===== src/rtl/instr_fetch_queue.sv =====
// Instruction prefetch queue: issues word-addressed reads to instruction memory,
// buffers the responses in a small FIFO for IF/ID, and stops fetching at an HLT word.
module instr_fetch_queue #(
    parameter int          DEPTH      = 4,
    parameter logic [31:0] RESET_PC   = 32'h0,
    parameter logic [5:0]  HLT_OPCODE = 6'b111111
) (
    input  logic        clk,
    input  logic        reset,
    output logic        imem_req,
    output logic [31:0] imem_addr,
    input  logic [31:0] imem_rdata,
    output logic        if_valid,
    output logic [31:0] if_instr,
    output logic [31:0] if_pc,
    input  logic        id_ready,
    input  logic        redirect,
    input  logic [31:0] redirect_pc,
    output logic        halted
);

    localparam int PTR_W = $clog2(DEPTH);
    localparam int CNT_W = PTR_W + 1;

    typedef logic [PTR_W-1:0] ptr_t;
    typedef logic [CNT_W-1:0] cnt_t;

    logic [31:0] r_fetch_pc;
    logic        r_inflight;
    logic [31:0] r_inflight_pc;
    cnt_t        r_count;
    ptr_t        r_rd_ptr;
    ptr_t        r_wr_ptr;
    logic        r_halted;
    logic [31:0] r_q_instr [DEPTH];
    logic [31:0] r_q_pc    [DEPTH];

    logic w_nonempty;
    logic w_push;
    logic w_push_hlt;
    logic w_pop;
    logic w_credit;

    // A response is kept only if nothing has killed it: redirect, halt, or reset.
    assign w_push     = reset && r_inflight && !r_halted && !redirect;
    assign w_push_hlt = w_push && (imem_rdata[31:26] == HLT_OPCODE);
    assign w_nonempty = (r_count != '0);
    assign w_pop      = if_valid && id_ready;
    // Credit counts the in-flight word as already occupying a slot, so a push never overflows.
    assign w_credit   = (r_count + cnt_t'(r_inflight)) < cnt_t'(DEPTH);

    assign imem_req  = reset && !r_halted && !redirect && !w_push_hlt && w_credit;
    assign imem_addr = reset ? r_fetch_pc : RESET_PC;
    assign if_valid  = reset && w_nonempty;
    assign if_instr  = if_valid ? r_q_instr[r_rd_ptr] : 32'h0;
    assign if_pc     = if_valid ? r_q_pc[r_rd_ptr]    : 32'h0;
    assign halted    = r_halted;

    // NOTE: sequential state uses non-blocking assignments so every register samples pre-edge values.
    always_ff @(posedge clk) begin
        if (!reset) begin
            r_fetch_pc    <= RESET_PC;
            r_inflight    <= 1'b0;
            r_inflight_pc <= 32'h0;
            r_count       <= '0;
            r_rd_ptr      <= '0;
            r_wr_ptr      <= '0;
            r_halted      <= 1'b0;
        end else if (redirect) begin
            r_fetch_pc <= redirect_pc;
            r_inflight <= 1'b0;
            r_count    <= '0;
            r_rd_ptr   <= '0;
            r_wr_ptr   <= '0;
            r_halted   <= 1'b0;
        end else begin
            if (imem_req) begin
                r_fetch_pc <= r_fetch_pc + 32'd1;
            end
            r_inflight    <= imem_req;
            r_inflight_pc <= r_fetch_pc;
            if (w_push) begin
                r_wr_ptr <= r_wr_ptr + 1'b1;
            end
            if (w_pop) begin
                r_rd_ptr <= r_rd_ptr + 1'b1;
            end
            case ({w_push, w_pop})
                2'b10:   r_count <= r_count + 1'b1;
                2'b01:   r_count <= r_count - 1'b1;
                default: r_count <= r_count;
            endcase
            if (w_push_hlt) begin
                r_halted <= 1'b1;
            end
        end
    end

    // NOTE: queue storage is not reset; the count and pointers alone decide which entries are live.
    always_ff @(posedge clk) begin
        if (w_push) begin
            r_q_instr[r_wr_ptr] <= imem_rdata;
            r_q_pc[r_wr_ptr]    <= r_inflight_pc;
        end
    end

endmodule


===== config.mk =====
export PLATFORM = asap7
export DESIGN_NAME = instr_fetch_queue
export DESIGN_NICKNAME = d
export VERILOG_FILES = /design/src/rtl/instr_fetch_queue.sv
export SDC_FILE = /design/constraint.sdc
export NUM_CORES = 1
export LEC_CHECK = 0
export BUFFER_PORTS_ARGS = -buffer_cell BUFx2_ASAP7_75t_R
export CORE_MARGIN = 1
export CORE_UTILIZATION = 30
export CORNER = BC
export DETAILED_ROUTE_END_ITERATION = 6
export PLACE_DENSITY = 0.59
export SETUP_SLACK_MARGIN = 30.0
export SYNTH_ARGS = -nofsm -noshare
export SYNTH_HDL_FRONTEND = slang
export SYNTH_SLANG_ARGS = --single-unit

===== constraint.sdc =====
# times in ps, capacitances in fF
create_clock -name clk -period 320 [get_ports clk]
set_input_delay 48 -clock clk [delete_from_list [all_inputs] [get_ports clk]]
set_output_delay 48 -clock clk [all_outputs]
set_load 1 [all_outputs]

==> key figures, run 1 <==
Drt
  – Remaining antenna violation count after routing: 0
  – Final wirelength: 5573 um
  – Total number of vias: 16420
  – Residual DRC: 0
  – Post-DR vias/cell: 7.283
  – Drt first pass iters: 4
  – Iter 0 DRT Violations: 419
  – Routed length per instance: 2.471 um

Timing
  – Slew headroom: 47.76%
  – Final count of hold timing violations: 0
  – Clock Skew: 7.866 ps
  – Worst hold slack: 3.175 ps
  – # setup viols final: 0
  – Worst-Margin Slew: 167.2 ps
  – Slew Limit Fails: 0
  – Fin crit period: 290.8 ps
  – TNS Setup: 0 ps
  – Peak Freq: 3439 MHz
  – Period Utilization, post-route: 90.87%
  – RSZ-0062 raised after global routing: true

Yosys
  – Top cells by area, synth: DFFHQNx1 (42%), NAND2x1 (8.9%), OA211x2 (8.4%)
  – Synth top area share: 41.98%
  – Mean Syn Cell Area: 0.1270 um2
  – Syn_nets: 1878
  – Synth Register Bits: 331
  – Commonest cells in the netlist: DFFHQNx1 (331), NAND2x1 (235), INVx1 (174), AND2x2 (165), OA211x2 (165)
  – Ys Warns: 1
  – Register area share after synthesis: 41.98%
  – Largest area contributor in the netlist: DFFHQNx1
  – Synth async-reset ratio: 0%
  – Count leader, synth: DFFHQNx1
  – Unique masters post-synth: 34
  – Top_reg_cell synth: DFFHQNx1
  – Synthesized area: 229.9 um2
  – Syn Inst Count: 1810

Clock network
  – Clk buf depth: 3
  – Root buffer cell: BUFx8
  – Insertion delay of the later-clocked pin in the worst-skew pair: 72 ps
  – H-Tree Level Count: 1
  – Clock transition at path regs: 15 ps
  – Sinks on Clock Net: 331
  – CTS tree: done
  – CTS Buf Count: 20

Critical path
  – Crit-path max FO: 12
  – Critical path's most frequent cell: BUFx12f
  – Worst setup SP type: register
  – Worst r2r src: r_count[1]$_SDFFE_PP0P_
  – Slowest CP cell: DFFHQNx3
  – Crit-path cells: BUFx12f, BUFx12f, BUFx12f, NAND2x1, OA211x2, OA21x2, BUFx2
  – CP Class: reg2out
  – Critical path arrival: 243 ps
  – Crit path to: if_pc[24]
  – Critical Path RT: 272 ps
  – Slack of the worst reg-to-reg path: 63 ps
  – Worst path buffer plus inverter count: 4
  – R2R cell count: 8
  – Critical path depth: 7
  – Max stage delay on crit path: 52 ps
  – FF-to-FF End: r_fetch_pc[10]$_SDFFE_PN0P_
  – Delay-heaviest family, CP: buffers and inverters
  – Element type at the critical path end: output port

Placement
  – HPWL Detailed: 3691 um
  – Placer Congestion: 0.5439
  – Port Buf Inserts: 166

Final layout
  – Layout cell share with drive strength beyond 1: 42.77%
  – Nets@finish: 2055
  – # diodes: 0
  – Area Growth Syn to Fin: 13.93%
  – Fin util: 34.40%

Pwr
  – Pleak: 0.1926 uW
  – Max VDD drop: 5548 uV
  – PwrDens: 13590 mW/mm2

Global routing
  – All-layer global routing usage: 7.188%
  – First-pass GRT wire length: 8208 um
  – Vias in the first global route: 15030
  – Largest net degree at the start of global routing: 110
  – Grt ovf: 0

Floorplanning
  – Num ports: 167
  – DIE AREA: 881.0 um2
  – Initial Util: 30.19%
  – Row cnt: 102
  – Die Span X: 29.68 um
  – Core footprint: 761.4 um2
  – Die Y: 29.68 um

Flow run
  – MaxCap Viol Count: 0

Worst hold path
  – Worst Hold Class: in2reg

Run status
  – Status: finished, final reports clean
==> kinds of logic (layout without fill, tap and decap cells) <==
kind of cell | after synthesis | after routing | share of synthesized area, %
XOR/XNOR | 8 | 8 | 0.5581
flip-flops | 331 | 331 | 41.98
buffers and inverters | 320 | 509 | 8.327
AND/OR/NAND/NOR | 592 | 592 | 23.05
AO/OA/AOI/OAI | 559 | 559 | 26.08
==> sequential cells by signal, indices dropped and copies added (netlist names), named ones only <==
register and flops:
halted 1, r_count 3, r_fetch_pc 32, r_inflight 1
r_inflight_pc 32, r_q_instr 128, r_q_pc 128, r_rd_ptr 2
r_wr_ptr 2
==> metrics by stage <==
stage	setup slack, ps	std cells	power [uW]	cell area [um2]
floorplan	92.75	1810	2249	229.9
global placement	61.36	2134	2315	243.5
detailed placement	60.79	2134	2321	243.5
CTS	27.73	2233	3576	257.8
global route	20.98	2255	3643	261.9
finish	29.23	2255	3561	261.9
==> repair_timing <==
action                     CTS  global route
setup buffers                9            10
gates resized for setup     18            55
hold endpoints to repair    81             2
pin swaps                    2            28
hold buffers                54             2
setup endpoints to repair   65            65
cloned                       2            10
==> power breakdown <==
part	internal (uW)	switching [uW]	leakage, uW
Combinational	271	167	0.133
Clock	664	605	0.00791
Sequential	1730	119	0.0514
==> area by class of cell <==
class / instances / area [um2]
repair buffers: 297 / 27.02
fillers: 3519 / 499.5
well taps: 256 / 7.465
clock inverters: 4 / 1.050
clock buffers: 30 / 7.494
multi-input cells: 1159 / 114.4
repair inverters: 2 / 0.1166
flip-flops and latches: 331 / 96.59
inverters: 176 / 7.771
==> worst reg2reg max path, stage delays in order, from the launching register on <==
cell	delay [ps]
DFFHQNx2	51
OR4x1	33
AO32x1	26
AO21x2	24
BUFx3	17
BUFx3	16
BUFx3	26
OR4x1	36
AO221x2	25
==> layer usage <==
layer	track usage, %	up-vias	wire length [um]
M1	-	6417	-
M2	17.82	9055	2439
M6	0	0	0
M4	1.454	126	410
M3	14.38	826	2586
M7	0	-	0
M5	1.274	0	136
==> how the worst min path moves through the flow <==
| stage | from | endpoint | depth (start not counted) |
|---|---|---|---|
| after floorplan | r_q_pc[0][0]$_DFFE_PP_ | r_q_pc[0][0]$_DFFE_PP_ | 1 |
| after global placement | r_q_pc[0][24]$_DFFE_PP_ | r_q_pc[0][24]$_DFFE_PP_ | 1 |
| after detailed placement | r_q_pc[0][23]$_DFFE_PP_ | r_q_pc[0][23]$_DFFE_PP_ | 1 |
| after CTS | imem_rdata[28] | r_q_instr[1][28]$_DFFE_PP_ | 2 |
| after global routing | imem_rdata[28] | r_q_instr[1][28]$_DFFE_PP_ | 2 |
| final | imem_rdata[28] | r_q_instr[1][28]$_DFFE_PP_ | 2 |
==> layout by cell type (no fill, tap or decap), types with 2 or more instances in the layout <==
master    instances
AO221x1           7
NOR3x1            6
INVx1           174
OR4x1            20
BUFx6f           29
BUFx8             3
INVx2             3
XNOR2x2           8
BUFx4f           11
AND5x1            8
AND3x1           28
AO21x1          141
INVx5             2
AOI21x1          66
OA211x2         165
BUFx2           213
NAND2x1         233
OR3x1            25
NOR2x1           79
BUFx12f          13
OR5x1             5
BUFx16f          17
AND4x1            7
OR2x2            10
AND2x2          165
BUFx3            39
DFFHQNx1        327
AO22x1            6
AO32x1           10
DFFHQNx2          3
AO221x2           8
OA21x2          149
NAND2x2           2
AND3x2            4
Note: power is estimated with default switching activity, not from simulation.
==> run 2, diff against run 1 <==
--- a/config.mk
+++ b/config.mk
@@ -11,6 +11,7 @@
 export CORNER = BC
 export DETAILED_ROUTE_END_ITERATION = 6
 export PLACE_DENSITY = 0.59
+export REMOVE_ABC_BUFFERS = 1
 export SETUP_SLACK_MARGIN = 30.0
 export SYNTH_ARGS = -nofsm -noshare
 export SYNTH_HDL_FRONTEND = slang
==> run 2 against run 1 <==
Net effect:
- first-iteration DRC count down 27%
- wire length up 2.8%
- critical path depth down 1
- power up 2.6%
- sequential share of layout area down 0.32 points
==> key figures, run 2 (synthesis gave the netlist of run 1 again) <==
Pwr
  – Part of the power in combinational logic: 12.1% (was 12.3%)
  – PwrDens: 13830 mW/mm2 (was 13590 mW/mm2)
  – Switching power: 901.9 uW (was 891.8 uW)
  – Reg power frac: 50.6% (was 52.0%)
  – Switch share: 24.68% (was 25.05%)
  – Max VDD drop: 5182 uV (was 5548 uV)
  – Pleak: 0.1937 uW (was 0.1926 uW)
  – Power Total: 3654 uW (was 3561 uW)
  – Pint: 2752 uW (was 2669 uW)
  – Power share of the clock group: 37.3% (was 35.6%)

Timing
  – Worst-Margin Slew: 149.0 ps (was 167.2 ps)
  – Slew Limit Fails: 0 (unchanged)
  – Clock Skew: 9.270 ps (was 7.866 ps)
  – Fin crit period: 287.1 ps (was 290.8 ps)
  – Period Utilization, post-route: 89.71% (was 90.87%)
  – RSZ-0062 raised after global routing: true (unchanged)
  – Final count of hold timing violations: 0 (unchanged)
  – Peak Freq: 3484 MHz (was 3439 MHz)
  – Slew headroom: 53.44% (was 47.76%)
  – # setup viols final: 0 (unchanged)

Clock network
  – Clk buf depth: 3 (unchanged)
  – CTS Buf Count: 20 (unchanged)
  – CTS tree: done (unchanged)
  – Clock transition at path regs: 18 ps (was 15 ps)
  – Root buffer cell: BUFx8 (unchanged)
  – Insertion delay of the later-clocked pin in the worst-skew pair: 72 ps (about the same)
  – H-Tree Level Count: 1 (unchanged)
  – Sinks on Clock Net: 331 (unchanged)

Drt
  – Final wirelength: 5731 um (was 5573 um)
  – Drt first pass iters: 4 (unchanged)
  – M4 WL post-DR: 403 um (was 410 um)
  – Routed length per instance: 2.522 um (was 2.471 um)
  – Post-DR vias/cell: 7.278 (was 7.283)
  – DR WL M3: 2769 um (was 2586 um)
  – Remaining antenna violation count after routing: 0 (unchanged)
  – Iter 0 DRT Violations: 304 (was 419)
  – Residual DRC: 0 (unchanged)
  – Wire length on M2: 2466 um (was 2439 um)
  – Total number of vias: 16540 (was 16420)

Global routing
  – Grt ovf: 0 (unchanged)
  – Vias in the first global route: 14840 (was 15030)
  – First-pass GRT wire length: 8466 um (was 8208 um)
  – All-layer global routing usage: 7.514% (was 7.188%)
  – Largest net degree at the start of global routing: 78 (was 110)

Critical path
  – Critical Path RT: 272 ps (about the same)
  – Worst setup SP type: register (unchanged)
  – Critical path arrival: 239 ps (was 243 ps)
  – Crit-path max FO: 20 (was 12)
  – CP Class: reg2out (unchanged)
  – Element type at the critical path end: output port (unchanged)

Placement
  – Placement Cell Area: 244.3 um2 (was 243.5 um2)
  – HPWL Detailed: 3777 um (was 3691 um)
  – Placed Cells: 2143 (was 2134)
  – Port Buf Inserts: 166 (unchanged)
  – Placer Congestion: 0.5372 (was 0.5439)

Final layout
  – Area Growth Syn to Fin: 14.95% (was 13.93%)
  – Commonest non-fill, non-tap cell in the layout: DFFHQNx1 (unchanged)
  – Most frequent cells in the layout: DFFHQNx1 (326), NAND2x1 (234), BUFx2 (206) (was DFFHQNx1 (327), NAND2x1 (233), BUFx2 (213))
  – Layout cell share with drive strength beyond 1: 43.35% (was 42.77%)
  – Final Non-Filler Cells: 2272 (was 2255)
  – Filler cells: 3564 (was 3519)
  – Final instance area: 264.3 um2 (was 261.9 um2)
  – Largest regs: r_q_instr (128), r_q_pc (128) (unchanged)
  – # diodes: 0 (unchanged)
  – Nets@finish: 2071 (was 2055)
  – Fin util: 34.71% (was 34.40%)

Flow run
  – MaxCap Viol Count: 0 (unchanged)

Floorplanning
  – Row cnt: 102 (unchanged)
  – Initial Util: 30.19% (unchanged)
  – Die Y: 29.68 um (unchanged)
  – Num ports: 167 (unchanged)
  – Die Span X: 29.68 um (unchanged)
  – DIE AREA: 881.0 um2 (unchanged)
  – Core footprint: 761.4 um2 (unchanged)

Run status
  – Status: finished, final reports clean (unchanged)

Worst hold path
  – Worst Hold Class: in2reg (unchanged)
[run 2: through the flow]
step | hold slack [ps] | TNS, ps | setup WS [ps]
final | 4.589 | 0 | 32.94
after floorplan | 36.54 | -47080 | -426.1
after CTS | 0.5951 | 0 | 29.40
after global placement | 37.28 | 0 | 53.08
after detailed placement | 37.57 | 0 | 47.98
after global routing | 1.354 | 0 | 24.74
[run 2: final cells by class]
type / count / area [um2] / share of cell area (%)
tap: 256 / 7.465 / 2.825
timing repair buffer: 311 / 28.24 / 10.69
clock inverter: 8 / 1.312 / 0.4965
timing repair inverter: 3 / 0.2041 / 0.07724
multi-input combinational: 1160 / 114.5 / 43.31
inverter: 176 / 7.873 / 2.979
sequential: 331 / 96.61 / 36.56
clock buffer: 27 / 8.106 / 3.067
[run 2: power by group through the flow]
stage | logic (uW) | clock network (uW) | registers (uW)
3_5_place_dp | 420 | 0 | 1900
2_1_floorplan | 345 | 0 | 1890
3_3_place_gp | 415 | 0 | 1900
4_1_cts | 441 | 1380 | 1850
6_report | 442 | 1360 | 1850
5_1_grt | 464 | 1420 | 1860
[run 2: path summary, 6_finish.rpt]
path | slack [ps] | cells past startpoint | from | end
max reg2reg | 68 | 7 | r_inflight$_SDFF_PP0_ | r_q_instr[2][1]$_DFFE_PP_
max | 33 | 6 | register | if_instr[8]
min reg2reg | 38 | 1 | r_q_pc[1][3]$_DFFE_PP_ | r_q_pc[1][3]$_DFFE_PP_
min | 5 | 3 | imem_rdata[8] | r_q_instr[1][8]$_DFFE_PP_
[run 2: worst max-delay path, cell delays in order (launching register included)]
cell and delay [ps]:
DFFHQNx3 54, BUFx6f 20, BUFx6f 22, NAND2x1 7, OA211x2 26, OA21x2 17, BUFx2 13
[run 2: what timing repair did]
action | CTS | global route
endpoints found under the setup margin | 66 | 65
setup buffers | 19 | 7
resized for setup | 45 | 37
hold buffers | 56 | 0
pin swaps | 4 | 5
hold endpoints to repair | 86 | 0
cloned | 7 | 5
[run 2: metal layers]
layer | vias to the layer above | part of all wire, % | global-route usage, %
M3 | 727 | 48 | 15.42
M4 | 124 | 7.0 | 1.566
M6 | 0 | 0 | 0
M1 | 6452 | - | -
M7 | - | 0 | 0
M2 | 9232 | 43 | 18.43
M5 | 0 | 1.6 | 0.9803
==> run 3, diff against run 2 <==
==> constraint.sdc (replaced) <==
# times in ps, capacitances in fF
create_clock -name clk -period 275 [get_ports clk]
set_input_delay 41.25 -clock clk [delete_from_list [all_inputs] [get_ports clk]]
set_output_delay 41.25 -clock clk [all_outputs]
set_load 1 [all_outputs]
==> run 3 against run 2 <==
Net effect:
- global-route usage grew 0.11 points
- clock power up 14%
- critical endpoint is now if_pc[0]
- core utilization increased by 1.0 points
- worst setup slack worse by 45 ps
- die area is the same
- clock skew is 1.1 ps lower
- power rose by 16%
- via count increased by 2.3%
- the run now ends with negative setup slack unresolved
==> key figures, run 3 (synthesis gave the netlist of run 1 again) <==
Pwr
  – Max VDD drop: 8391 uV (was 5182 uV)
  – PwrDens: 15570 mW/mm2 (was 13830 mW/mm2)
  – Power Total: 4236 uW (was 3654 uW)
  – Pleak: 0.2057 uW (was 0.1937 uW)

Worst hold path
  – Hold_sp: imem_rdata[28] (was imem_rdata[8])
  – Hold Path Stages: 3 (unchanged)
  – WHS Endpoint: r_q_instr[1][28]$_DFFE_PP_ (was r_q_instr[1][8]$_DFFE_PP_)
  – Worst Hold Class: in2reg (unchanged)

Timing
  – RSZ-0062 raised after global routing: true (unchanged)
  – # setup viols final: 61 (was 0)
  – Final count of hold timing violations: 0 (unchanged)
  – TNS Setup: -333.6 ps (was 0 ps)
  – Slew Limit Fails: 0 (unchanged)
  – Fin crit period: 286.6 ps
  – Slew headroom: 54.25% (was 53.44%)
  – Final WS setup: -11.59 ps (was 32.94 ps)
  – Period Utilization, post-route: 104.2%
  – Clock Skew: 8.194 ps (was 9.270 ps)
  – Worst-Margin Slew: 146.4 ps (was 149.0 ps)
  – Peak Freq: 3489 MHz

Floorplanning
  – Initial Util: 30.19% (unchanged)
  – Core footprint: 761.4 um2 (unchanged)
  – Die Span X: 29.68 um (unchanged)
  – Row cnt: 102 (unchanged)
  – DIE AREA: 881.0 um2 (unchanged)
  – Die Y: 29.68 um (unchanged)
  – Num ports: 167 (unchanged)

Critical path
  – Crit-path max FO: 19 (was 20)
  – Max stage delay on crit path: 53 ps (was 54 ps)
  – R2R cell count: 5 (was 7)
  – Slack of the worst reg-to-reg path: 36 ps (was 68 ps)
  – Worst path buffer plus inverter count: 4 (was 3)
  – Critical path arrival: 245 ps (was 239 ps)
  – Critical path's most frequent cell: BUFx12f (was BUFx6f)
  – Slowest CP cell: DFFHQNx3 (unchanged)
  – FF-to-FF End: r_fetch_pc[17]$_SDFFE_PN0P_ (was r_q_instr[2][1]$_DFFE_PP_)
  – Crit-path cells: BUFx12f, BUFx3, BUFx12f, NAND2x1, OA211x2, OA21x2, BUFx2 (was BUFx6f, BUFx6f, NAND2x1, OA211x2, OA21x2, BUFx2)
  – Element type at the critical path end: output port (unchanged)
  – Worst setup SP type: register (unchanged)
  – Delay-heaviest family, CP: buffers and inverters (unchanged)
  – Critical Path RT: 234 ps (was 272 ps)
  – Critical path depth: 7 (was 6)
  – Worst r2r src: r_fetch_pc[0]$_SDFFE_PN0P_ (was r_inflight$_SDFF_PP0_)
  – CP Class: reg2out (unchanged)

Placement
  – HPWL Detailed: 3764 um (was 3777 um)
  – Placer Congestion: 0.5490 (was 0.5372)
  – Post-Place Worst Slack: 19.08 ps (was 47.98 ps)
  – Port Buf Inserts: 166 (unchanged)

Final layout
  – Largest regs: r_q_instr (128), r_q_pc (128) (unchanged)
  – Nets@finish: 2135 (was 2071)
  – Area Growth Syn to Fin: 18.33% (was 14.95%)
  – Most frequent cells in the layout: DFFHQNx1 (328), NAND2x1 (231), BUFx2 (229) (was DFFHQNx1 (326), NAND2x1 (234), BUFx2 (206))
  – Multi-input gate area: 114.7 um2 (was 114.5 um2)
  – Filler cells: 3555 (was 3564)
  – # diodes: 0 (unchanged)
  – Layout cell share with drive strength beyond 1: 45.24% (was 43.35%)
  – Sequential cell area: 96.58 um2 (was 96.61 um2)
  – Commonest non-fill, non-tap cell in the layout: DFFHQNx1 (unchanged)

Clock network
  – Insertion delay of the later-clocked pin in the worst-skew pair: 70 ps (was 72 ps)
  – H-Tree Level Count: 1 (unchanged)
  – Sinks on Clock Net: 331 (unchanged)
  – CTS Buf Count: 20 (unchanged)
  – Root buffer cell: BUFx8 (unchanged)
  – Clk buf depth: 3 (unchanged)
  – CTS tree: done (unchanged)
  – Clock transition at path regs: 16 ps (was 18 ps)

Drt
  – Routed length per instance: 2.532 um (was 2.522 um)
  – Final wirelength: 5914 um (was 5731 um)
  – Post-DR vias/cell: 7.242 (was 7.278)
  – Residual DRC: 0 (unchanged)
  – Total number of vias: 16920 (was 16540)
  – Iter 0 DRT Violations: 375 (was 304)
  – Remaining antenna violation count after routing: 0 (unchanged)
  – Drt first pass iters: 4 (unchanged)

Global routing
  – Vias in the first global route: 15360 (was 14840)
  – First-pass GRT wire length: 8659 um (was 8466 um)
  – Grt ovf: 0 (unchanged)
  – Largest net degree at the start of global routing: 72 (was 78)
  – All-layer global routing usage: 7.627% (was 7.514%)

Run status
  – Violations in the final reports: negative setup slack
  – Status: finished, violations left (was finished, final reports clean)

Flow run
  – MaxCap Viol Count: 0 (unchanged)
run 3: cell count changes in the layout (fill, tap and decap cells not counted), moves of 3 or more:
cell | previous run | this run
BUFx12f | 7 | 19
BUFx2 | 206 | 229
BUFx3 | 50 | 80
NAND2x1 | 234 | 231
NAND2x2 | 1 | 4
run 3: per-stage QoR:
stage / cells / instance area, um2 / hold WS [ps] / util (%)
4_1_cts: 2315 / 268.3 / 1.346 / 35.24
3_3_place_gp: 2145 / 244.2 / 37.24 / 32.08
3_5_place_dp: 2145 / 244.2 / 37.56 / 32.08
5_1_grt: 2336 / 272.0 / 1.999 / 35.73
2_1_floorplan: 1666 / 218.5 / 36.54 / -
6_report: 2336 / 272.0 / 3.021 / 35.73
run 3: metal layers:
layer | share of wire (%) | routed length (um) | track usage [%] | vias to the layer above
M1 | - | - | - | 6578
M2 | 43 | 2546 | 18.47 | 9431
M3 | 48 | 2851 | 15.78 | 782
M4 | 6.7 | 396 | 1.462 | 126
M5 | 2.0 | 120 | 1.224 | 0
M6 | 0 | 0 | 0 | 0
M7 | 0 | 0 | 0 | -
run 3: final cells by class:
cell class / count / share of cell area, %
flip-flops and latches: 331 / 35.50
multi-input cells: 1159 / 42.15
well taps: 256 / 2.744
repair buffers: 377 / 13.28
repair inverters: 2 / 0.06432
inverters: 176 / 2.910
clock inverters: 9 / 0.5306
clock buffers: 26 / 2.819
run 3: how the worst max path moves through the flow:
stage	startpoint	end
3_5_place_dp	reset	r_q_instr[1][1]$_DFFE_PP_
3_3_place_gp	reset	r_q_pc[1][22]$_DFFE_PP_
6_report	register	if_pc[0]
5_1_grt	register	if_instr[26]
4_1_cts	register	if_instr[9]
2_1_floorplan	register	if_instr[0]
run 3: what timing repair did:
item | in CTS | in global routing
endpoints found under the hold margin | 149 | 0
setup buffers | 19 | 12
hold buffers | 103 | 0
cloned | 13 | 9
endpoints found under the setup margin | 68 | 89
gates resized for setup | 105 | 52
pin swaps | 6 | 7
run 3: where the power goes:
group          internal, uW  leakage, uW  switching [uW]
combinational           331        0.146             204
sequential             2020       0.0513             137
clock                   825      0.00860             722
total                  3170        0.206            1060
run 3: worst min-delay path, delay by kind of cell:
family / cells / cell delay (ps)
AO/OA/AOI/OAI: 1 / 17
buffers and inverters: 2 / 27
